This run uses the ASAP7 PDK with modified .lib files. The gates' delay, capacitance and power values were changed, so the results differ from those of the original ASAP7. The other PDK files (.lef, .gds, wire RC) are unchanged.

### config.mk
export PLATFORM = asap7
export DESIGN_NAME = arbiter_4
export DESIGN_NICKNAME = d
export VERILOG_FILES = /design/src/rtl/arbiter_4.sv
export SDC_FILE = /design/constraint.sdc
export NUM_CORES = 1
export LEC_CHECK = 0
export BC_NLDM_LIB_FILES = /design/modified/asap7sc7p5t_AO_RVT_FF_nldm_211120.lib /design/modified/asap7sc7p5t_INVBUF_RVT_FF_nldm_220122.lib /design/modified/asap7sc7p5t_OA_RVT_FF_nldm_211120.lib /design/modified/asap7sc7p5t_SIMPLE_RVT_FF_nldm_211120.lib /design/modified/asap7sc7p5t_SEQ_RVT_FF_nldm_220123.lib
export BUFFER_PORTS_ARGS = -buffer_cell BUFx2_ASAP7_75t_R
export CAP_MARGIN = 20
export CORE_ASPECT_RATIO = 1.5
export CORE_MARGIN = 1.5
export CORE_UTILIZATION = 40
export CORNER = BC
export CTS_BUF_LIST = BUFx16f_ASAP7_75t_R
export CTS_CLUSTER_SIZE = 30
export DETAILED_ROUTE_END_ITERATION = 16
export PLACE_DENSITY = 0.61
export SYNTH_ARGS = -nofsm -noshare
export SYNTH_HDL_FRONTEND = slang
export SYNTH_SLANG_ARGS = --single-unit
export TNS_END_PERCENT = 100
### constraint.sdc
# times in ps, capacitances in fF
create_clock -name clk -period 304 [get_ports clk]
set_clock_uncertainty 20 [all_clocks]
set_input_delay 0 -clock clk [delete_from_list [all_inputs] [get_ports clk]]
set_output_delay 0 -clock clk [all_outputs]
set_load 10 [all_outputs]
### src/rtl/arbiter_4.sv
// Round-robin arbiter for four requesters with registered one-hot grants and
// encoded owner index. Define ARB_TIMEOUT_EN to add forced revocation after MAX_HOLD cycles.
module arbiter_4 #(
  parameter int MAX_HOLD = 8
) (
  input  logic clk,
  input  logic rst_n,
  input  logic req1,
  input  logic req2,
  input  logic req3,
  input  logic req4,
  output logic gnt1,
  output logic gnt2,
  output logic gnt3,
  output logic gnt4,
  output logic valid,
  output logic num1,
  output logic num2
);

  typedef enum logic {IDLE, GRANT} state_t;

  state_t     state, nxt_state;
  logic [1:0] owner, nxt_owner;
  logic [1:0] last, nxt_last;
  logic [3:0] gnt, nxt_gnt;
  logic       valid_q;
  logic [3:0] req, others, cand;
  logic [1:0] ptr;
  logic [2:0] win;
  logic       timeout_hit;
  logic       load_cnt;

  if (MAX_HOLD < 1 || MAX_HOLD > 255) begin : g_hold_range
    $error("arbiter_4: MAX_HOLD must be in 1..255");
  end

  assign req    = {req4, req3, req2, req1};
  assign others = req & ~(4'b0001 << owner);

  // {found, idx}: first candidate in order p+1, p+2, p+3, p. Scanning backwards
  // lets the earliest slot in rotation order overwrite later ones.
  function automatic logic [2:0] pick(input logic [1:0] p, input logic [3:0] c);
    logic [2:0] r;
    logic [1:0] i;
    r = '0;
    for (int k = 4; k >= 1; k--) begin
      i = p + 2'(k);
      if (c[i]) r = {1'b1, i};
    end
    return r;
  endfunction

  // One shared search: from `last` while idle, from the current owner (excluded) on handoff.
  assign ptr  = (state == IDLE) ? last : owner;
  assign cand = (state == IDLE) ? req  : others;
  assign win  = pick(ptr, cand);

`ifdef ARB_TIMEOUT_EN
  localparam logic [7:0] HOLD = 8'(MAX_HOLD);
  logic [7:0] cnt, nxt_cnt;

  assign timeout_hit = (cnt == HOLD) && (|others);

  always_comb begin
    nxt_cnt = cnt;
    if (nxt_state == IDLE)  nxt_cnt = 8'd0;
    else if (load_cnt)      nxt_cnt = 8'd1;
    else if (cnt != HOLD)   nxt_cnt = cnt + 8'd1;
  end

  always_ff @(posedge clk or negedge rst_n) begin
    if (!rst_n) cnt <= 8'd0;
    else        cnt <= nxt_cnt;
  end
`else
  assign timeout_hit = 1'b0;
`endif

  always_comb begin
    nxt_state = state;
    nxt_owner = owner;
    nxt_last  = last;
    nxt_gnt   = gnt;
    load_cnt  = 1'b0;
    case (state)
      IDLE: begin
        if (win[2]) begin
          nxt_state = GRANT;
          nxt_owner = win[1:0];
          nxt_gnt   = 4'b0001 << win[1:0];
          load_cnt  = 1'b1;
        end
      end
      GRANT: begin
        if (!req[owner] || timeout_hit) begin
          nxt_last = owner;
          if (win[2]) begin
            nxt_owner = win[1:0];
            nxt_gnt   = 4'b0001 << win[1:0];
            load_cnt  = 1'b1;
          end else begin
            nxt_state = IDLE;
            nxt_owner = 2'd0;
            nxt_gnt   = 4'b0000;
          end
        end
      end
      default: begin
        nxt_state = IDLE;
        nxt_owner = 2'd0;
        nxt_gnt   = 4'b0000;
      end
    endcase
  end

  always_ff @(posedge clk or negedge rst_n) begin
    if (!rst_n) begin
      state   <= IDLE;
      owner   <= 2'd0;
      last    <= 2'd3;
      gnt     <= 4'b0000;
      valid_q <= 1'b0;
    end else begin
      state   <= nxt_state;
      owner   <= nxt_owner;
      last    <= nxt_last;
      gnt     <= nxt_gnt;
      valid_q <= |nxt_gnt;
    end
  end

  assign {gnt4, gnt3, gnt2, gnt1} = gnt;
  assign valid                    = valid_q;
  assign {num1, num2}             = owner;

endmodule

### asap7_excerpts/config.mk
# Some lines of asap7/config.mk
# The design's config.mk overrides what is set with ?=.
export DONT_USE_CELLS          = *x1p*_ASAP7* *xp*_ASAP7*
export DONT_USE_CELLS          += SDF* ICG*
export IO_PLACER_H             ?= M4
export IO_PLACER_V             ?= M5
export PLACE_DENSITY ?= 0.60
export MIN_ROUTING_LAYER       ?= M2
export MIN_CLK_ROUTING_LAYER   ?= M4
export MAX_ROUTING_LAYER       ?= M7
### asap7_excerpts/tech.lef
# Some lines of asap7/lef/asap7_tech_1x_201209.lef
LAYER M1
  TYPE ROUTING ;
  DIRECTION VERTICAL ;
  PITCH 0.036 ;
  WIDTH 0.018 ;
END M1
LAYER M2
  TYPE ROUTING ;
  DIRECTION HORIZONTAL ;
  WIDTH 0.018 ;
  PITCH 0.045 0.036 ;
END M2
LAYER M3
  TYPE ROUTING ;
  DIRECTION VERTICAL ;
  PITCH 0.036 ;
  WIDTH 0.018 ;
END M3
LAYER M4
  TYPE ROUTING ;
  DIRECTION HORIZONTAL ;
  PITCH 0.048 ;
  WIDTH 0.024 ;
END M4
LAYER M5
  TYPE ROUTING ;
  DIRECTION VERTICAL ;
  PITCH 0.048 ;
  WIDTH 0.024 ;
END M5
LAYER M6
  TYPE ROUTING ;
  DIRECTION HORIZONTAL ;
  PITCH 0.064 ;
  WIDTH 0.032 ;
END M6
LAYER M7
  TYPE ROUTING ;
  DIRECTION VERTICAL ;
  PITCH 0.064 ;
  WIDTH 0.032 ;
  TYPE ROUTING ;
  DIRECTION VERTICAL ;
END M7
# Some lines of asap7/lef/asap7sc7p5t_28_R_1x_220121a.lef
SITE asap7sc7p5t
  CLASS CORE ;
  SIZE 0.054 BY 0.270 ;
END asap7sc7p5t
### asap7_excerpts/setRC.tcl
# Some lines of asap7/setRC.tcl
# kohm/um and fF/um, for estimates until the routed wires are extracted.
set_layer_rc -layer M2 -resistance 4.62311E-02 -capacitance 1.84542E-01
set_layer_rc -layer M3 -resistance 3.63251E-02 -capacitance 1.53955E-01
set_layer_rc -layer M4 -resistance 2.03083E-02 -capacitance 1.89434E-01
set_layer_rc -layer M5 -resistance 1.93005E-02 -capacitance 1.71593E-01
set_layer_rc -layer M6 -resistance 1.18619E-02 -capacitance 1.76146E-01
set_layer_rc -layer M7 -resistance 1.25311E-02 -capacitance 1.47030E-01
set_wire_rc -signal -resistance 3.23151E-02 -capacitance 1.73323E-01
set_wire_rc -clock -resistance 5.13971E-02 -capacitance 1.44549E-01
### asap7_excerpts/modified/cells.lib
/* modified .lib (not the original values) */
/* Excerpt of the modified library that the flow read. Cells: for some kinds of gate, the type with
   the most total area after synthesis of run 1. It also covers part of the worst setup path after
   synthesis of run 1. Delay tables are given for some arcs of that path, cut to the rows and
   columns near its slews and loads. Of an arc's conditions, only those that set its delay on the
   path are kept. The other tables are samples, cut to their first index points. All files have the
   units and conditions of the first. Other cells, attributes and tables are omitted. */
/* /design/modified/asap7sc7p5t_AO_RVT_FF_nldm_211120.lib (modified) */
library (asap7sc7p5t_AO_RVT_FF_nldm_211120) {
  delay_model : table_lookup;
  capacitive_load_unit (1,ff);
  leakage_power_unit : "1pW";
  time_unit : "1ps";
  voltage_unit : "1V";
  nom_voltage : 0.77;
  lu_table_template (delay_template_7x7_x1) {
    variable_1 : input_net_transition;
    variable_2 : total_output_net_capacitance;
  }
  power_lut_template (power_template_7x7_x1) {
    variable_1 : input_transition_time;
    variable_2 : total_output_net_capacitance;
  }
  cell (AO21x1_ASAP7_75t_R) {
    area : 0.08748;
    leakage_power () {
      value : 96.7778;
    }
    pin (Y) {
      direction : output;
      function : "(A1 * A2) + (B)";
      max_capacitance : 46.08;
      timing () {
        related_pin : "A2";
        timing_sense : positive_unate;
        timing_type : combinational;
        cell_fall (delay_template_7x7_x1) {
          index_1 ("40, 80");
          index_2 ("0.72, 1.44, 2.88");
          values ( \
            "34.2959, 37.9498, 44.1586", \
            "42.9412, 46.7649, 53.1851" \
          );
        }
      }
      internal_power () {
        related_pin : "B";
        when : "(!A1 * !A2)";
        rise_power (power_template_7x7_x1) {
          index_1 ("5, 10, 20");
          index_2 ("0.72, 1.44, 2.88");
          values ( \
            "0.129546, 0.13564, 0.140925", \
            "0.123325, 0.12834, 0.133811", \
            "0.119683, 0.124229, 0.130006" \
          );
        }
      }
    }
    pin (A1) {
      direction : input;
      capacitance : 0.545607;
      rise_capacitance : 0.545607;
      fall_capacitance : 0.538205;
    }
    pin (A2) {
      direction : input;
      capacitance : 0.558072;
      rise_capacitance : 0.558072;
      fall_capacitance : 0.557921;
    }
    pin (B) {
      direction : input;
      capacitance : 0.558327;
      rise_capacitance : 0.5516;
      fall_capacitance : 0.558327;
    }
  }
  cell (AO32x1_ASAP7_75t_R) {
    area : 0.11664;
    pin (Y) {
      direction : output;
      function : "(A1 * A2 * A3) + (B1 * B2)";
      max_capacitance : 46.08;
      timing () {
        related_pin : "B1";
        timing_sense : positive_unate;
        timing_type : combinational;
        when : "(A1 * A2 * !A3 * B2)";
        cell_rise (delay_template_7x7_x1) {
          index_1 ("5, 10, 20, 40");
          index_2 ("0.72, 1.44");
          values ( \
            "27.2693, 31.7731", \
            "29.6836, 34.178", \
            "34.0064, 38.4927", \
            "40.6418, 45.234" \
          );
        }
      }
    }
    pin (A1) {
      direction : input;
      capacitance : 0.489221;
      rise_capacitance : 0.484909;
      fall_capacitance : 0.489221;
    }
    pin (A2) {
      direction : input;
      capacitance : 0.413369;
      rise_capacitance : 0.413369;
      fall_capacitance : 0.410421;
    }
    pin (A3) {
      direction : input;
      capacitance : 0.455354;
      rise_capacitance : 0.455354;
      fall_capacitance : 0.452172;
    }
    pin (B1) {
      direction : input;
      capacitance : 0.4276;
      rise_capacitance : 0.42694;
      fall_capacitance : 0.4276;
    }
    pin (B2) {
      direction : input;
      capacitance : 0.389918;
      rise_capacitance : 0.389918;
      fall_capacitance : 0.3854;
    }
  }
  cell (AO32x2_ASAP7_75t_R) {
    area : 0.13122;
    pin (Y) {
      direction : output;
      function : "(A1 * A2 * A3) + (B1 * B2)";
      max_capacitance : 92.16;
      timing () {
        related_pin : "A1";
        timing_sense : positive_unate;
        timing_type : combinational;
        when : "(A2 * A3 * !B1 * !B2)";
        cell_rise (delay_template_7x7_x1) {
          index_1 ("20, 40, 80");
          index_2 ("1.44, 2.88, 5.76");
          values ( \
            "39.9873, 44.6457, 52.3772", \
            "47.6844, 52.396, 60.1982", \
            "57.9573, 62.6945, 70.4706" \
          );
        }
      }
    }
    pin (A1) {
      direction : input;
      capacitance : 0.494491;
      rise_capacitance : 0.490436;
      fall_capacitance : 0.494491;
    }
    pin (A2) {
      direction : input;
      capacitance : 0.413199;
      rise_capacitance : 0.413199;
      fall_capacitance : 0.410538;
    }
    pin (A3) {
      direction : input;
      capacitance : 0.455149;
      rise_capacitance : 0.455149;
      fall_capacitance : 0.451964;
    }
    pin (B1) {
      direction : input;
      capacitance : 0.428876;
      rise_capacitance : 0.428876;
      fall_capacitance : 0.428737;
    }
    pin (B2) {
      direction : input;
      capacitance : 0.390395;
      rise_capacitance : 0.390395;
      fall_capacitance : 0.386195;
    }
  }
  cell (AOI22x1_ASAP7_75t_R) {
    area : 0.1458;
    pin (Y) {
      direction : output;
      function : "(!A1 * !B1) + (!A1 * !B2) + (!A2 * !B1) + (!A2 * !B2)";
      max_capacitance : 46.08;
      timing () {
        related_pin : "A1";
        timing_sense : negative_unate;
        timing_type : combinational;
        when : "(A2 * !B1 * B2)";
        cell_rise (delay_template_7x7_x1) {
          index_1 ("20, 40");
          index_2 ("2.88, 5.76, 11.52");
          values ( \
            "31.0311, 42.9856, 66.6183", \
            "40.2081, 53.6283, 77.3996" \
          );
        }
      }
    }
    pin (A1) {
      direction : input;
      capacitance : 1.05504;
      rise_capacitance : 1.05504;
      fall_capacitance : 1.04009;
    }
    pin (A2) {
      direction : input;
      capacitance : 1.17476;
      rise_capacitance : 1.17476;
      fall_capacitance : 1.17439;
    }
    pin (B1) {
      direction : input;
      capacitance : 0.970807;
      rise_capacitance : 0.970165;
      fall_capacitance : 0.970807;
    }
    pin (B2) {
      direction : input;
      capacitance : 1.09873;
      rise_capacitance : 1.08588;
      fall_capacitance : 1.09873;
    }
  }
}
/* /design/modified/asap7sc7p5t_INVBUF_RVT_FF_nldm_220122.lib (modified) */
library (asap7sc7p5t_INVBUF_RVT_FF_nldm_211120) {
  lu_table_template (delay_template_7x7_x1) {
    variable_1 : input_net_transition;
    variable_2 : total_output_net_capacitance;
  }
  cell (BUFx2_ASAP7_75t_R) {
    area : 0.0729;
    leakage_power () {
      value : 93.0671;
    }
    pin (Y) {
      direction : output;
      function : "A";
      max_capacitance : 92.16;
      timing () {
        related_pin : "A";
        timing_sense : positive_unate;
        timing_type : combinational;
        cell_rise (delay_template_7x7_x1) {
          index_1 ("5, 10");
          index_2 ("1.44, 2.88");
          values ( \
            "21.1745, 24.9906", \
            "23.7188, 27.5251" \
          );
        }
      }
    }
    pin (A) {
      direction : input;
      capacitance : 0.398159;
      rise_capacitance : 0.398159;
      fall_capacitance : 0.397927;
    }
  }
  cell (INVx1_ASAP7_75t_R) {
    area : 0.04374;
    leakage_power () {
      value : 39.1394;
    }
    pin (Y) {
      direction : output;
      function : "!A";
      max_capacitance : 46.08;
    }
    pin (A) {
      direction : input;
      capacitance : 0.594833;
      rise_capacitance : 0.5948;
      fall_capacitance : 0.594833;
    }
  }
  cell (INVx2_ASAP7_75t_R) {
    area : 0.05832;
    pin (Y) {
      direction : output;
      function : "!A";
      max_capacitance : 92.16;
      timing () {
        related_pin : "A";
        timing_sense : negative_unate;
        timing_type : combinational;
        cell_fall (delay_template_7x7_x1) {
          index_1 ("10, 20, 40");
          index_2 ("11.52, 23.04");
          values ( \
            "24.8729, 43.3558", \
            "29.2043, 47.764", \
            "37.5085, 56.7859" \
          );
        }
      }
    }
    pin (A) {
      direction : input;
      capacitance : 1.14879;
      rise_capacitance : 1.14796;
      fall_capacitance : 1.14879;
    }
  }
}
/* /design/modified/asap7sc7p5t_OA_RVT_FF_nldm_211120.lib (modified) */
library (asap7sc7p5t_OA_RVT_FF_nldm_211120) {
  lu_table_template (delay_template_7x7_x1) {
    variable_1 : input_net_transition;
    variable_2 : total_output_net_capacitance;
  }
  cell (OA21x2_ASAP7_75t_R) {
    area : 0.10206;
    leakage_power () {
      value : 168.118;
    }
    pin (Y) {
      direction : output;
      function : "(A1 * B) + (A2 * B)";
      max_capacitance : 92.16;
      timing () {
        related_pin : "A1";
        timing_sense : positive_unate;
        timing_type : combinational;
        cell_rise (delay_template_7x7_x1) {
          index_1 ("5, 10");
          index_2 ("1.44, 2.88, 5.76");
          values ( \
            "18.1471, 21.0833, 26.1127", \
            "19.8428, 22.7797, 27.8052" \
          );
        }
      }
    }
    pin (A1) {
      direction : input;
      capacitance : 0.420483;
      rise_capacitance : 0.414882;
      fall_capacitance : 0.420483;
    }
    pin (A2) {
      direction : input;
      capacitance : 0.440973;
      rise_capacitance : 0.440973;
      fall_capacitance : 0.440926;
    }
    pin (B) {
      direction : input;
      capacitance : 0.432698;
      rise_capacitance : 0.432698;
      fall_capacitance : 0.427891;
    }
  }
}
/* /design/modified/asap7sc7p5t_SIMPLE_RVT_FF_nldm_211120.lib (modified) */
library (asap7sc7p5t_SIMPLE_RVT_FF_nldm_250407) {
  lu_table_template (delay_template_7x7) {
    variable_1 : input_net_transition;
    variable_2 : total_output_net_capacitance;
  }
  power_lut_template (power_template_7x7) {
    variable_1 : input_transition_time;
    variable_2 : total_output_net_capacitance;
  }
  cell (AND2x2_ASAP7_75t_R) {
    area : 0.08748;
    cell_leakage_power : 175.468;
    leakage_power () {
      value : 175.468;
    }
    pin (Y) {
      direction : output;
      function : "(A * B)";
      max_capacitance : 92.16;
      internal_power () {
        related_pin : "B";
        rise_power (power_template_7x7) {
          index_1 ("5, 10");
          index_2 ("1.44, 2.88");
          values ( \
            "0.398457, 0.411763", \
            "0.392432, 0.404063" \
          );
        }
      }
    }
    pin (A) {
      direction : input;
      capacitance : 0.576838;
      rise_capacitance : 0.576838;
      fall_capacitance : 0.565321;
    }
    pin (B) {
      direction : input;
      capacitance : 0.588551;
      rise_capacitance : 0.587662;
      fall_capacitance : 0.588551;
    }
  }
  cell (AND2x4_ASAP7_75t_R) {
    area : 0.1458;
    pin (Y) {
      direction : output;
      function : "(A * B)";
      max_capacitance : 184.32;
      timing () {
        related_pin : "A";
        timing_sense : positive_unate;
        timing_type : combinational;
        cell_rise (delay_template_7x7) {
          index_1 ("20, 40");
          index_2 ("2.88, 5.76");
          values ( \
            "27.4417, 31.539", \
            "31.3989, 35.5759" \
          );
        }
      }
    }
    pin (A) {
      direction : input;
      capacitance : 1.15086;
      rise_capacitance : 1.15086;
      fall_capacitance : 1.12779;
    }
    pin (B) {
      direction : input;
      capacitance : 1.10905;
      rise_capacitance : 1.10708;
      fall_capacitance : 1.10905;
    }
  }
  cell (NAND2x1_ASAP7_75t_R) {
    area : 0.08748;
    cell_leakage_power : 110.264;
    leakage_power () {
      value : 110.264;
    }
    pin (Y) {
      direction : output;
      function : "(!A) + (!B)";
      max_capacitance : 46.08;
      timing () {
        related_pin : "A";
        timing_sense : negative_unate;
        timing_type : combinational;
        cell_rise (delay_template_7x7) {
          index_1 ("5, 10, 20");
          index_2 ("0.72, 1.44");
          values ( \
            "12.3304, 15.5139", \
            "14.9364, 18.139", \
            "19.5479, 23.3585" \
          );
        }
      }
    }
    pin (A) {
      direction : input;
      capacitance : 0.744496;
      rise_capacitance : 0.744496;
      fall_capacitance : 0.721264;
    }
    pin (B) {
      direction : input;
      capacitance : 0.745579;
      rise_capacitance : 0.744469;
      fall_capacitance : 0.745579;
    }
  }
  cell (NOR2x1_ASAP7_75t_R) {
    area : 0.08748;
    cell_leakage_power : 77.5252;
    leakage_power () {
      value : 77.5252;
    }
    pin (Y) {
      direction : output;
      function : "(!A * !B)";
      max_capacitance : 46.08;
      timing () {
        related_pin : "A";
        timing_sense : negative_unate;
        timing_type : combinational;
        cell_rise (delay_template_7x7) {
          index_1 ("5, 10, 20");
          index_2 ("0.72, 1.44, 2.88");
          values ( \
            "6.24663, 7.9858, 11.3874", \
            "7.36866, 9.16334, 12.5819", \
            "8.8142, 10.9539, 14.7526" \
          );
        }
      }
    }
    pin (A) {
      direction : input;
      capacitance : 0.893341;
      rise_capacitance : 0.863255;
      fall_capacitance : 0.893341;
    }
    pin (B) {
      direction : input;
      capacitance : 0.905436;
      rise_capacitance : 0.905436;
      fall_capacitance : 0.903829;
    }
  }
  cell (OR3x1_ASAP7_75t_R) {
    area : 0.08748;
    cell_leakage_power : 138.333;
    leakage_power () {
      value : 138.333;
    }
    pin (Y) {
      direction : output;
      function : "(A) + (B) + (C)";
      max_capacitance : 46.08;
      timing () {
        related_pin : "A";
        timing_sense : positive_unate;
        timing_type : combinational;
        cell_rise (delay_template_7x7) {
          index_1 ("5, 10");
          index_2 ("0.72, 1.44, 2.88");
          values ( \
            "14.0796, 17.0132, 22.5118", \
            "16.063, 19.0003, 24.5095" \
          );
        }
      }
    }
    pin (A) {
      direction : input;
      capacitance : 0.516419;
      rise_capacitance : 0.516419;
      fall_capacitance : 0.515449;
    }
    pin (B) {
      direction : input;
      capacitance : 0.484418;
      rise_capacitance : 0.475153;
      fall_capacitance : 0.484418;
    }
    pin (C) {
      direction : input;
      capacitance : 0.510552;
      rise_capacitance : 0.500199;
      fall_capacitance : 0.510552;
    }
  }
  cell (TIEHIx1_ASAP7_75t_R) {
    area : 0.04374;
    cell_leakage_power : 0.994573;
    leakage_power () {
      value : 0.994573;
    }
    pin (H) {
      direction : output;
      function : "1";
    }
  }
}
/* /design/modified/asap7sc7p5t_SEQ_RVT_FF_nldm_220123.lib (modified) */
library (asap7sc7p5t_SEQ_RVT_FF_nldm_220123) {
  lu_table_template (delay_template_7x7) {
    variable_1 : input_net_transition;
    variable_2 : total_output_net_capacitance;
  }
  power_lut_template (passive_power_template_7x1) {
    variable_1 : input_transition_time;
  }
  cell (DFFASRHQNx1_ASAP7_75t_R) {
    area : 0.37908;
    leakage_power () {
      value : 432.823;
    }
    pin (QN) {
      direction : output;
      function : "IQN";
      max_capacitance : 46.08;
      timing () {
        related_pin : "CLK";
        timing_sense : non_unate;
        timing_type : rising_edge;
        cell_rise (delay_template_7x7) {
          index_1 ("5, 10, 20");
          index_2 ("2.88, 5.76");
          values ( \
            "47.6946, 57.6629", \
            "49.2684, 59.2347", \
            "52.0573, 62.0267" \
          );
        }
      }
    }
    pin (CLK) {
      direction : input;
      capacitance : 0.483026;
      rise_capacitance : 0.483026;
      fall_capacitance : 0.48284;
      internal_power () {
        when : "(!D * !RESETN * !SETN * !QN)";
        rise_power (passive_power_template_7x1) {
          index_1 ("5, 10, 20");
          values ( \
            "0.377985, 0.372516, 0.367218" \
          );
        }
      }
    }
    pin (D) {
      direction : input;
      capacitance : 0.598492;
      rise_capacitance : 0.598492;
      fall_capacitance : 0.595691;
    }
    pin (RESETN) {
      direction : input;
      capacitance : 0.770793;
      rise_capacitance : 0.770793;
      fall_capacitance : 0.768291;
    }
    pin (SETN) {
      direction : input;
      capacitance : 1.11788;
      rise_capacitance : 1.11563;
      fall_capacitance : 1.11788;
    }
    ff (IQN,IQNN) {
      clear : "!SETN";
      clocked_on : "CLK";
      next_state : "!D";
      preset : "!RESETN";
    }
  }
}
# results with the modified .lib
### Word level (Yosys, flattened, before mapping)

Index checks and enable logic that the tools add are counted.

* add/subtract/negate cells: 3
* $lt $le $gt $ge: 5
* equal/unequal tests: 2
* shift-type cells: 2
* multiplexer cells: 27
* bitwise logic cells: 4
* reduce and logical (&&, ||, !) cells: 3

Operator list (number)
* $mux 4: 4
* $lt 2x3->1 const B: 5
* $mux 3: 4
* $bmux 1 s2: 5
* $mux 2: 4
* $pmux 4 s2: 1
* $shl 1x2->4 const A: 2
* $mux 1: 7
* $add 2x2->2 const B: 2
* $and 4x4->4: 1
* $ne 2x2->1 const B: 2
* $not 4->4: 1
* $pmux 2 s2: 1
* $reduce_and 2->1: 2
* $reduce_or 4->1: 1
* $add 2x1->2 const B: 1
* $not 1->1: 2
* $pmux 1 s2: 1

* flip-flop bits (word level): 10
* bits of input ports: 6
* output and inout port bits: 7
* word-level logic and storage cells: 51

### Depth between registers and ports, before layout

Gate-level depths: netlist of run 1.

* word-level depth: 15
* mapped depth: 7
* depth with buffers taken out: 6

### Worst setup path before layout of run 1

Ideal clock, no wire load.

* path type: register -> register
* start: reg owner[0]
* end: reg gnt[1]
* setup time: 16.1 ps
* arrival: 285.4 ps
* required time: 267.9 ps
* slack: -17.5 ps
* cell stages (with the launch flop): 7
* path buffers: 0
* clock period less this slack: 321.5 ps
* cell sequence: DFFASRHQNx1 > INVx2 > AO21x1 > AOI22x1 > AO32x2 > AND2x4 > AO32x1

* cells in the longest elaborated chain, start to end: 14
* elaborated cells between the ends (all ways): 27
* classes of those cells: 3 x add/sub; 2 x shift; 20 x mux; 2 x bitwise

Ends and longest elaborated chain
* from (decl): RTL line 24 `logic [1:0] owner, nxt_owner;`
* from (signal assigned): RTL line 126 `owner <= nxt_owner;`
* $shl 1x2->4: RTL line 39 `assign others = req & ~(4'b0001 << owner);`
* $not 4->4: RTL line 39
* $and 4x4->4: RTL line 39
* $mux 4: RTL line 56 `assign cand = (state == IDLE) ? req : others;`
* $bmux 1 s2: RTL line 49 `if (c[i]) r = {1'b1, i};`
* $mux 1 (implied by the code): RTL line 49
* $mux 3 (4 in a row): RTL line 49
* $shl 1x2->4: RTL line 91, 100
* $mux 4: RTL line 98 `if (win[2]) begin`
* $mux 4: RTL line 96 `if (!req[owner] || timeout_hit) begin`
* $pmux 4 s2 (*): RTL line 86 `case (state)`
* via nxt_gnt[1]: RTL line 26 `logic [3:0] gnt, nxt_gnt;`
* to (signal assigned): RTL line 128 `gnt <= nxt_gnt;`
* to (decl): RTL line 26

The timed path passes the listed nets; every way through them passes the cells marked *. The select of a mux whose other input is x is not followed.
A chain may end at the register's enable or synchronous reset.

### Worst setup path in the final report of run 1

* start: reg state
* end: reg gnt[2]

* cells in the longest elaborated chain, start to end: 11
* elaborated cells between the ends (all ways): 23
* classes of those cells: 3 x add/sub; 1 x shift; 18 x mux; 1 x bitwise

Ends and longest elaborated chain
* from (decl): RTL line 23 `state_t state, nxt_state;`
* from (signal assigned): RTL line 125 `state <= nxt_state;`
* $mux 2 / $mux 4 (equally long branches): RTL line 55, 56
* $add 2x2->2 / $bmux 1 s2 (equally long branches): RTL line 48, 49
* $bmux 1 s2 / $mux 1 (equally long branches): RTL line 49
* $mux 1 (implied by the code) / $mux 3 (equally long branches): RTL line 49
* $mux 3 (3 in a row): RTL line 49
* $shl 1x2->4: RTL line 91, 100
* $mux 4: RTL line 98
* $mux 4: RTL line 96
* $pmux 4 s2 (*): RTL line 86
* via nxt_gnt[2]: RTL line 26

Marked as above.

### Cells and area after synthesis of run 1, for the excerpt's cell types

Instances and area
* DFFASRHQNx1: number 10, area of all instances 3.791 µm²
* AO21x1: number 13, area of all instances 1.137 µm²
* AOI22x1: number 5, area of all instances 0.729 µm²
* AND2x2: number 7, area of all instances 0.612 µm²
* OA21x2: number 5, area of all instances 0.510 µm²
* NOR2x1: number 5, area of all instances 0.437 µm²
* INVx1: number 9, area of all instances 0.394 µm²
* BUFx2: number 5, area of all instances 0.364 µm²
* OR3x1: number 3, area of all instances 0.262 µm²
* AO32x1: number 2, area of all instances 0.233 µm²
* NAND2x1: number 2, area of all instances 0.175 µm²
* AND2x4: number 1, area of all instances 0.146 µm²
* AO32x2: number 1, area of all instances 0.131 µm²
* INVx2: number 2, area of all instances 0.117 µm²
* TIEHIx1: number 1, area of all instances 0.044 µm²
* types not in the excerpt (17): number 25, area of all instances 3.237 µm²
* all cells: number 96, area of all instances 12.320 µm²

### Cell delays on the worst setup path before layout of run 1

Ideal clock, no wire load.

* path type: register -> register
* launch clock arrival: 0.0 ps

Arcs
* DFFASRHQNx1: arc CLK -> QN, transitions rise -> rise, input slew 0.0 ps, output load 3.53 fF, arc delay 48.4 ps, output arrival 48.4 ps
* INVx2: arc A -> Y, transitions rise -> fall, input slew 32.1 ps, output load 14.93 fF, arc delay 39.8 ps, output arrival 88.2 ps
* AO21x1: arc A2 -> Y, transitions fall -> fall, input slew 57.7 ps, output load 2.52 fF, arc delay 46.6 ps, output arrival 134.8 ps
* AOI22x1: arc A1 -> Y, transitions fall -> rise, input slew 26.9 ps, output load 3.70 fF, arc delay 37.7 ps, output arrival 172.5 ps
* AO32x2: arc A1 -> Y, transitions rise -> rise, input slew 52.1 ps, output load 2.98 fF, arc delay 55.8 ps, output arrival 228.3 ps
* AND2x4: arc A -> Y, transitions rise -> rise, input slew 26.0 ps, output load 1.94 fF, arc delay 27.3 ps, output arrival 255.6 ps
* AO32x1: arc B1 -> Y, transitions rise -> rise, input slew 11.9 ps, output load 0.60 fF, arc delay 29.7 ps, output arrival 285.4 ps

* arrival: 285.4 ps
* required time: 267.9 ps
* slack: -17.5 ps

# results with the modified .lib
==> results of run 1 <==
==> layout by cell type (no fill, tap or decap), drive strengths merged <==
master	count
NOR3	2
NOR2	5
AO22	2
OA211	3
AND3	2
OR2	1
BUF	33
AOI21	3
TIEHI	10
AO211	1
AO32	3
OR3	3
AND4	1
DFFASRHQN	10
NAND3	1
AND2	8
AO21	13
AO221	1
OR4	2
INV	12
NAND2	3
AOI22	5
OAI22	2
OAI21	1
OA21	5
==> what timing repair did <==
action | in CTS | in global routing
resized for setup | 1 | 0
endpoints found under the setup margin | 7 | 6
hold buffers | 3 | 0
setup buffers | 2 | 0
endpoints found under the hold margin | 10 | 0
pin swaps | 4 | 2
==> worst max-delay path, stage by stage, from the launching register on <==
cell,delay (ps)
DFFASRHQNx1_ASAP7_75t_R,60
INVx1_ASAP7_75t_R,21
AND2x2_ASAP7_75t_R,35
AOI22x1_ASAP7_75t_R,26
AO32x2_ASAP7_75t_R,62
AO221x2_ASAP7_75t_R,50
OAI22x1_ASAP7_75t_R,15
==> registers in the layout, indices dropped and copies added, names as in the netlist <==
name   count
last       2
state      1
owner      2
valid      1
gnt        4
==> logic make-up (layout without fill, tap and decap cells) <==
family          count (synthesis)  count (layout)  share of synthesized area
compound gates                 39              39                      0.367
simple gates                   28              28                      0.230
buf+inv                        18              45                     0.0923
flops                          10              10                      0.308
other cells                     1              10                    0.00355
==> routing by layer <==
layer / routed length [um] / vias up / part of all wire / track usage
M4: 16 / 6 / 0.058 / 0.0138
M2: 88 / 571 / 0.32 / 0.0787
M1: - / 404 / - / -
M6: 0 / 0 / 0 / 0
M7: 0 / - / 0 / 0
M5: 9 / 0 / 0.033 / 0.0231
M3: 161 / 32 / 0.59 / 0.115
==> cell type report <==
type	count	area (um^2)
fillers	177	12.0
flip-flops and latches	10	3.79
clock buffers	3	0.962
well taps	48	1.40
repair buffers	30	2.52
tie cells	10	0.437
inverters	11	0.554
multi-input cells	67	7.36
clock inverters	1	0.0583
==> worst max-delay path by stage <==
stage / start / endpoint / slack [ps] / cells after the start
global route: state / gnt[2] / -10 / 6
detailed placement: owner[0] / gnt[3] / -9 / 6
global placement: owner[0] / gnt[3] / -1 / 6
finish: state / gnt[2] / -3 / 6
floorplan: owner[0] / gnt[0] / -5 / 6
CTS: owner[0] / gnt[3] / -0.4 / 6
==> report_power, final <==
part           internal, mW  total, mW  switching, mW  leakage (nW)
combinational         0.189      0.394          0.206          10.2
sequential           0.0883      0.109         0.0205          2.58
clock                0.0990      0.123         0.0238          1.09
==> impl_metrics.json, run 1 <==
{
  "clkSlewWorstSetupHoldPaths_ps": 10,
  "netlist_top_cells_area": "DFFASRHQNx1_ASAP7_75t_R, AO21x1_ASAP7_75t_R, AOI22x1_ASAP7_75t_R, AND2x2_ASAP7_75t_R, OA21x2_ASAP7_75t_R",
  "synth_warnings": 1,
  "areaGrowthSynthToFinish_pct": 38.7,
  "clock_path_buffers": 2,
  "drt_wl_total_um": 275,
  "drtAntennaViolNets": 0,
  "vias": 1013,
  "tritoncts": "done",
  "dominantRegCellSynth": "DFFASRHQNx1_ASAP7_75t_R",
  "timing.max_slew.rel_slack": 0.820,
  "timing.reg2reg.setup_slack_ps": -3,
  "rsz0062_at_grt": "true",
  "floorplan.die_area_um2": 73.8,
  "worst_ir_drop_vdd_uv": 9240,
  "dp.cells": 171,
  "synthTopCellsByCount": "AO21x1_ASAP7_75t_R, DFFASRHQNx1_ASAP7_75t_R, INVx1_ASAP7_75t_R, AND2x2_ASAP7_75t_R",
  "final_report_setup_violation_count": 4,
  "violated_checks": "negative setup slack",
  "total_power_of_the_final_layout_mw": 0.626,
  "cts_made_buffers": 3,
  "final-instance-count-excl-fill": 180,
  "synthCells": 96,
  "detailedRoute.firstPassIterationCount": 2,
  "initial_utilization": 0.424,
  "number_of_antenna_diodes": 0,
  "gr-total-overflow": 0,
  "synthesis.area_per_instance_um2": 0.128,
  "hold_path.class": "in2async",
  "timing_worst_setup_path_type": "reg2reg",
  "yosys.area.top_type_share": 0.308,
  "clock-sinks": 10,
  "post_route_cells_drive_above_1_share": 0.447,
  "io_pins": 13,
  "timing.hold.ws_ps": 7.48,
  "rr_worst_depth": 6,
  "layout_setup_ws_ps": -3.10,
  "crit_path_end_kind": "register",
  "core-area_um2": 29.0,
  "synth_top_area_cell": "DFFASRHQNx1_ASAP7_75t_R",
  "finalInstanceArea_um2": 17.1,
  "routed_via_density": 5.63,
  "critical_r2r_capture": "gnt[2]",
  "drc": 0,
  "placed_area_um2": 15.7,
  "number_of_global_route_vias_before_repair": 1011,
  "period_share": 1.01,
  "maxCapViolCount": 0,
  "chipHeight_um": 9.80,
  "cts_htree_levels": 1,
  "layout.nets": 139,
  "synth-async-reset-ratio": 1.00,
  "achievable-frequency_ghz": 3.26,
  "cp.required_ps": 314,
  "wire_per_inst_um": 1.53,
  "seq_area_frac_synth": 0.308,
  "utilization": 0.588,
  "worst_skew_pair.late_latency_ps": 45,
  "synthMostInstantiatedCell": "AO21x1_ASAP7_75t_R",
  "dr.first_iter.drc_count": 8,
  "worst_pin_slew_ps": 57.7,
  "clock_root_cell": "BUFx16f_ASAP7_75t_R",
  "gp_congestion": 0.497,
  "outcome": "finished, violations left",
  "floorplan.rows": 24,
  "grt_max_degree": 11,
  "finalHoldViolations": 0,
  "ys_ff_latch": 10,
  "setup-tns-final_ps": -8.09,
  "total_leakage_power_nw": 13.8,
  "critical_path_arrival_ps": 317,
  "post-place-ws_ps": -8.87,
  "power.density_cell_area_nw_per_um2": 36600,
  "grt_first_pass_wirelength_um": 454,
  "regToRegStartpoint": "state",
  "grt_util_all_layers": 0.0484,
  "ys_types": 32,
  "timing_max_transition_violations_final": 0,
  "critPathLaunchType": "register",
  "port-buffer-count": 12,
  "critical_path_peak_fanout": 6,
  "post-dp-hpwl_um": 226,
  "chipWidth_um": 7.53,
  "syn_area_um2": 12.3,
  "post-route-min-period_ps": 307
}
Note: power is estimated with default switching activity, not from simulation.
==> run 2, diff against run 1 <==
--- a/config.mk
+++ b/config.mk
@@ -5,17 +5,18 @@
 export SDC_FILE = /design/constraint.sdc
 export NUM_CORES = 1
 export LEC_CHECK = 0
+export ABC_AREA = 1
 export BC_NLDM_LIB_FILES = /design/modified/asap7sc7p5t_AO_RVT_FF_nldm_211120.lib /design/modified/asap7sc7p5t_INVBUF_RVT_FF_nldm_220122.lib /design/modified/asap7sc7p5t_OA_RVT_FF_nldm_211120.lib /design/modified/asap7sc7p5t_SIMPLE_RVT_FF_nldm_211120.lib /design/modified/asap7sc7p5t_SEQ_RVT_FF_nldm_220123.lib
 export BUFFER_PORTS_ARGS = -buffer_cell BUFx2_ASAP7_75t_R
 export CAP_MARGIN = 20
 export CORE_ASPECT_RATIO = 1.5
-export CORE_MARGIN = 1.5
+export CORE_MARGIN = 1
 export CORE_UTILIZATION = 40
 export CORNER = BC
 export CTS_BUF_LIST = BUFx16f_ASAP7_75t_R
 export CTS_CLUSTER_SIZE = 30
 export DETAILED_ROUTE_END_ITERATION = 16
-export PLACE_DENSITY = 0.61
+export PLACE_DENSITY = 0.6
 export SYNTH_ARGS = -nofsm -noshare
 export SYNTH_HDL_FRONTEND = slang
 export SYNTH_SLANG_ARGS = --single-unit
# results with the modified .lib
==> impl_metrics.json, run 2 <==
{
  "outcome": "complete, no violations",
  "grt_util_all_layers": 0.0490,
  "worst_pin_slew_ps": 64.6,
  "syn_area_um2": 15.0,
  "cts_made_buffers": 3,
  "post_synth_and_or_nand_nor_area_fraction": 0.418,
  "yosys.area.top_type_share": 0.253,
  "dominantRegCellSynth": "DFFASRHQNx1_ASAP7_75t_R",
  "synthMostInstantiatedCell": "NOR2x1_ASAP7_75t_R",
  "critPathLaunchType": "register",
  "rsz0062_at_grt": "true",
  "final_report_setup_violation_count": 0,
  "tritoncts": "done",
  "post-route-min-period_ps": 301,
  "layout.nets": 172,
  "wire_per_inst_um": 1.12,
  "post-dp-hpwl_um": 217,
  "path_buf_inv": 2,
  "detail_route.wirelength.m2_um": 79,
  "routed_via_density": 4.67,
  "initial_utilization": 0.414,
  "finalHoldViolations": 0,
  "clock_root_cell": "BUFx16f_ASAP7_75t_R",
  "synth-adder-area-share": 0,
  "critical_path_peak_fanout": 8,
  "m4_length_um": 11,
  "netlist_top_cells_area": "DFFASRHQNx1_ASAP7_75t_R, NOR2x1_ASAP7_75t_R, OAI21x1_ASAP7_75t_R, NOR2x2_ASAP7_75t_R, INVx1_ASAP7_75t_R",
  "critical_path_arrival_ps": 312,
  "synthesis.area_per_instance_um2": 0.120,
  "synthesized_area_fraction_occupied_by_xor_and_xnor_cells": 0.0214,
  "timing_max_transition_violations_final": 0,
  "gr-total-overflow": 0,
  "gp_congestion": 0.501,
  "synth-compound-area-share": 0.180,
  "number_of_global_route_vias_before_repair": 1042,
  "dr_wl_m3_um": 144,
  "clock_path_buffers": 2,
  "grt_first_pass_wirelength_um": 410,
  "seq_area_frac_synth": 0.253,
  "max_stage_delay_ps": 66,
  "drc": 0,
  "ys_types": 20,
  "dr.first_iter.drc_count": 22,
  "chipWidth_um": 7.00,
  "setup-tns-final_ps": 0,
  "finalInstanceArea_um2": 19.9,
  "timing_worst_setup_path_type": "reg2reg",
  "synthCells": 125,
  "layout_commonest_cell": "NOR2x1_ASAP7_75t_R",
  "drtAntennaViolNets": 0,
  "critical_path.startpoint": "state",
  "synth_top_area_cell": "DFFASRHQNx1_ASAP7_75t_R",
  "synth-async-reset-ratio": 1.00,
  "maxCapViolCount": 0,
  "post_route_cells_drive_above_1_share": 0.315,
  "grt_max_degree": 11,
  "largestRegisters": "gnt x4, last x2, owner x2",
  "cp_common_cell": "OAI21x1_ASAP7_75t_R",
  "floorplan.die_area_um2": 66.5,
  "io_pins": 13,
  "hold_path.class": "in2async",
  "regToRegStartpoint": "state",
  "synth_warnings": 1,
  "port-buffer-count": 12,
  "chipHeight_um": 9.50,
  "final_cell_mix": "NOR2x1_ASAP7_75t_R, INVx1_ASAP7_75t_R, BUFx2_ASAP7_75t_R",
  "crit_path_end_kind": "register",
  "synth_comb_area_leader": "simple AND/OR/NAND/NOR gates",
  "clock-sinks": 10,
  "areaGrowthSynthToFinish_pct": 32.9,
  "period_share": 0.989,
  "ys_ff_latch": 10,
  "clkSlewWorstSetupHoldPaths_ps": 10,
  "cts_htree_levels": 1,
  "filler_cells": 209,
  "drt_wl_total_um": 246,
  "floorplan.rows": 27,
  "register_ranked_first_by_flip_flop_count": "gnt",
  "worst_skew_pair.late_latency_ps": 44,
  "worst_path_max_delay_cell": "DFFASRHQNx1_ASAP7_75t_R",
  "vias": 1022,
  "largest_reg_flops": 4,
  "cpLargestDelayFamily": "compound AO/OA/AOI/OAI gates",
  "achievable-frequency_ghz": 3.33,
  "core-area_um2": 36.2,
  "timing.max_slew.rel_slack": 0.798,
  "path_cells": "NOR2x1, NOR2x2, INVx8, NOR2x1, OAI21x1, NOR2x2, OAI21x1, OAI21x1, OAI21x1, BUFx3",
  "number_of_antenna_diodes": 0,
  "cp.required_ps": 315,
  "placed_area_um2": 18.1,
  "synthTopCellsByCount": "NOR2x1_ASAP7_75t_R, INVx1_ASAP7_75t_R, OAI21x1_ASAP7_75t_R, DFFASRHQNx1_ASAP7_75t_R, NOR2x2_ASAP7_75t_R",
  "detailedRoute.firstPassIterationCount": 2
}
[run 2: changes by cell type after synthesis, moves of 3 or more]
cell	previous run	this run
OA21x2_ASAP7_75t_R	5	1
NOR2x1_ASAP7_75t_R	5	39
NOR2x2_ASAP7_75t_R	0	8
OR3x1_ASAP7_75t_R	3	0
OA211x2_ASAP7_75t_R	3	0
INVx1_ASAP7_75t_R	9	22
AND2x2_ASAP7_75t_R	7	0
BUFx2_ASAP7_75t_R	5	0
NAND2x1_ASAP7_75t_R	2	5
OAI21x1_ASAP7_75t_R	1	16
AOI22x1_ASAP7_75t_R	5	0
AO21x1_ASAP7_75t_R	13	3
NOR3x1_ASAP7_75t_R	2	6
[run 2: what timing repair did]
| item | CTS | global route |
|---|---|---|
| hold buffers | 5 | 0 |
| endpoints found under the hold margin | 12 | 0 |
| setup buffers | 0 | 4 |
| resized for setup | 0 | 1 |
| setup endpoints to repair | 0 | 2 |
[run 2: metal layers]
layer | GRT usage | share of wire | vias to the layer above
M5 | 0.0272 | 0.045 | 0
M1 | - | - | 445
M2 | 0.0842 | 0.32 | 541
M7 | 0 | 0 | -
M4 | 0.0124 | 0.045 | 12
M6 | 0 | 0 | 0
M3 | 0.112 | 0.59 | 24
[run 2: metrics by stage]
step | worst slack [ps] | std cells | utilization | hold WS, ps
after floorplan | 5.98 | 134 | - | -46.6
after global routing | -9.11 | 219 | 0.550 | 8.71
after detailed placement | 4.87 | 206 | 0.500 | -7.68
after CTS | 3.02 | 215 | 0.539 | 6.06
after global placement | 5.94 | 206 | 0.500 | -7.72
final | 3.43 | 219 | 0.550 | 6.00
[run 2: worst register-to-register path: stages (launching register included)]
cell and delay, ps:
DFFASRHQNx1_ASAP7_75t_R 66, NOR2x1_ASAP7_75t_R 21, NOR2x2_ASAP7_75t_R 24, INVx8_ASAP7_75t_R 18, NOR2x1_ASAP7_75t_R 14, OAI21x1_ASAP7_75t_R 19
NOR2x2_ASAP7_75t_R 11, OAI21x1_ASAP7_75t_R 25, OAI21x1_ASAP7_75t_R 22, OAI21x1_ASAP7_75t_R 21, BUFx3_ASAP7_75t_R 27
[run 2: layout make-up]
| type | count | area (um^2) | area share |
|---|---|---|---|
| clock inverters | 1 | 0.0583 | 0.00293 |
| flip-flops and latches | 10 | 3.79 | 0.190 |
| repair buffers | 30 | 2.38 | 0.119 |
| well taps | 54 | 1.57 | 0.0791 |
| tie cells | 10 | 0.437 | 0.0220 |
| clock buffers | 3 | 0.962 | 0.0483 |
| multi-input cells | 85 | 9.35 | 0.469 |
| inverters | 26 | 1.37 | 0.0688 |
[run 2: logic make-up (layout without fill, tap and decap cells)]
| group | after synthesis | after routing |
|---|---|---|
| compound gates | 23 | 23 |
| xor+xnor | 2 | 2 |
| buf+inv | 29 | 60 |
| flops | 10 | 10 |
| other cells | 1 | 10 |
| simple gates | 60 | 60 |
[run 2: path summary, 6_finish.rpt]
| check | endpoint | slack [ps] | cells past startpoint |
|---|---|---|---|
| setup / recovery | gnt[1] | 3 | 10 |
| hold / removal | state | 6 | 4 |
| setup reg to reg | gnt[1] | 3 | 10 |
| hold reg to reg | gnt[3] | 34 | 3 |
| max in group asynchronous | last[0] | 229 | 4 |
| min in group clk | state | 9 | 6 |
Power of run 2 is left out: the tool's default activity adds up to more than one toggle a clock period on the data nets, which glitch-free logic cannot reach.
==> run 3, diff against run 2 <==
==> constraint.sdc (replaced) <==
# times in ps, capacitances in fF
create_clock -name clk -period 304 [get_ports clk]
set_clock_uncertainty 20 [all_clocks]
set_input_delay 45.6 -clock clk [delete_from_list [all_inputs] [get_ports clk]]
set_output_delay 45.6 -clock clk [all_outputs]
set_load 10 [all_outputs]
# results with the modified .lib
==> impl_metrics.json, run 3 (same netlist as run 2, synthesis figures left out) <==
{
  "outcome": "complete, no violations",
  "chipHeight_um": 9.50,
  "cts_made_buffers": 3,
  "grt_util_all_layers": 0.0488,
  "layout_commonest_cell": "NOR2x1_ASAP7_75t_R",
  "routed_via_density": 4.64,
  "floorplan.die_area_um2": 66.5,
  "initial_utilization": 0.414,
  "detail_route.wirelength.m2_um": 79,
  "dr_wl_m3_um": 142,
  "achievable-frequency_ghz": 3.33,
  "clock-sinks": 10,
  "clock_root_cell": "BUFx16f_ASAP7_75t_R",
  "floorplan.rows": 27,
  "layout.nets": 168,
  "drt_wl_total_um": 243,
  "worst_pin_slew_ps": 64.9,
  "timing_max_transition_violations_final": 0,
  "io_pins": 13,
  "drtAntennaViolNets": 0,
  "gp_congestion": 0.501,
  "regToRegStartpoint": "state",
  "layout_setup_ws_ps": 3.56,
  "critPathLaunchType": "register",
  "maxCapViolCount": 0,
  "grt_first_pass_wirelength_um": 407,
  "cp.required_ps": 315,
  "clkSlewWorstSetupHoldPaths_ps": 10,
  "core-area_um2": 36.2,
  "areaGrowthSynthToFinish_pct": 30.9,
  "critical_path_arrival_ps": 312,
  "grt_max_degree": 11,
  "filler_cells": 213,
  "cts_htree_levels": 1,
  "vias": 997,
  "number_of_global_route_vias_before_repair": 1028,
  "clock_path_buffers": 2,
  "worst_skew_pair.late_latency_ps": 44,
  "number_of_antenna_diodes": 0,
  "critical_r2r_capture": "gnt[1]",
  "detailedRoute.firstPassIterationCount": 2,
  "timing_worst_setup_path_type": "reg2reg",
  "rsz0062_at_grt": "true",
  "register_ranked_first_by_flip_flop_count": "gnt",
  "critical_path_peak_fanout": 8,
  "tritoncts": "done",
  "final_cell_mix": "NOR2x1_ASAP7_75t_R, INVx1_ASAP7_75t_R, OAI21x1_ASAP7_75t_R",
  "largest_reg_flops": 4,
  "post_route_cells_drive_above_1_share": 0.298,
  "chipWidth_um": 7.00,
  "setup-tns-final_ps": 0,
  "drc": 0,
  "rr_worst_depth": 10,
  "wire_per_inst_um": 1.13,
  "crit_path_end_kind": "register",
  "final_report_setup_violation_count": 0,
  "hold_path.class": "in2async",
  "port-buffer-count": 12,
  "dr.first_iter.drc_count": 22,
  "post-dp-hpwl_um": 217,
  "largestRegisters": "gnt x4, last x2, owner x2",
  "dp.cells": 206,
  "period_share": 0.988,
  "post-route-min-period_ps": 300,
  "timing.max_slew.rel_slack": 0.797,
  "timing.reg2reg.setup_slack_ps": 4,
  "finalHoldViolations": 0,
  "gr-total-overflow": 0,
  "m4_length_um": 10,
  "post-place-ws_ps": 4.87,
  "final-instance-count-excl-fill": 215
}
## run 3: per-stage QoR
step | area (um^2) | util | hold WS [ps]
finish | 19.6 | 0.542 | 12.5
floorplan | 15.4 | - | -0.966
global placement | 18.1 | 0.500 | 34.4
detailed placement | 18.1 | 0.500 | 34.1
global route | 19.6 | 0.542 | 14.0
CTS | 19.2 | 0.531 | 12.5
## run 3: routing by layer
| layer | vias to the layer above | GRT usage | share of wire |
|---|---|---|---|
| M6 | 0 | 0 | 0 |
| M3 | 24 | 0.111 | 0.58 |
| M2 | 524 | 0.0842 | 0.33 |
| M1 | 437 | - | - |
| M4 | 12 | 0.0124 | 0.041 |
| M7 | - | 0 | 0 |
| M5 | 0 | 0.0272 | 0.045 |
## run 3: how the worst max path moves through the flow
stage | startpoint | endpoint | slack [ps]
finish | state | gnt[1] | 4
global route | state | gnt[1] | -9
CTS | state | valid | 3
detailed placement | state | valid | 5
global placement | state | valid | 6
floorplan | owner[1] | valid | 6
## run 3: cell type report
class | instances | area, um^2 | area share
multi-input cells | 85 | 9.35 | 0.476
repair buffers | 26 | 2.08 | 0.106
flip-flops and latches | 10 | 3.79 | 0.193
tie cells | 10 | 0.437 | 0.0223
well taps | 54 | 1.57 | 0.0802
clock inverters | 1 | 0.0583 | 0.00297
inverters | 26 | 1.37 | 0.0698
clock buffers | 3 | 0.962 | 0.0490
## run 3: what timing repair did
item                       in CTS  in global routing
gates resized for setup         0                  1
setup endpoints to repair       0                  2
setup buffers                   0                  4
hold endpoints to repair       10                  0
hold buffers                    1                  0
## run 3: worst max-delay path, stage by stage (launching register included)
cell,delay [ps]
DFFASRHQNx1_ASAP7_75t_R,66
NOR2x1_ASAP7_75t_R,21
NOR2x2_ASAP7_75t_R,23
INVx8_ASAP7_75t_R,16
NOR2x1_ASAP7_75t_R,13
OAI21x1_ASAP7_75t_R,19
NOR2x2_ASAP7_75t_R,11
OAI21x1_ASAP7_75t_R,25
OAI21x1_ASAP7_75t_R,21
OAI21x1_ASAP7_75t_R,21
BUFx3_ASAP7_75t_R,27
Power of run 3 is left out for the same reason.
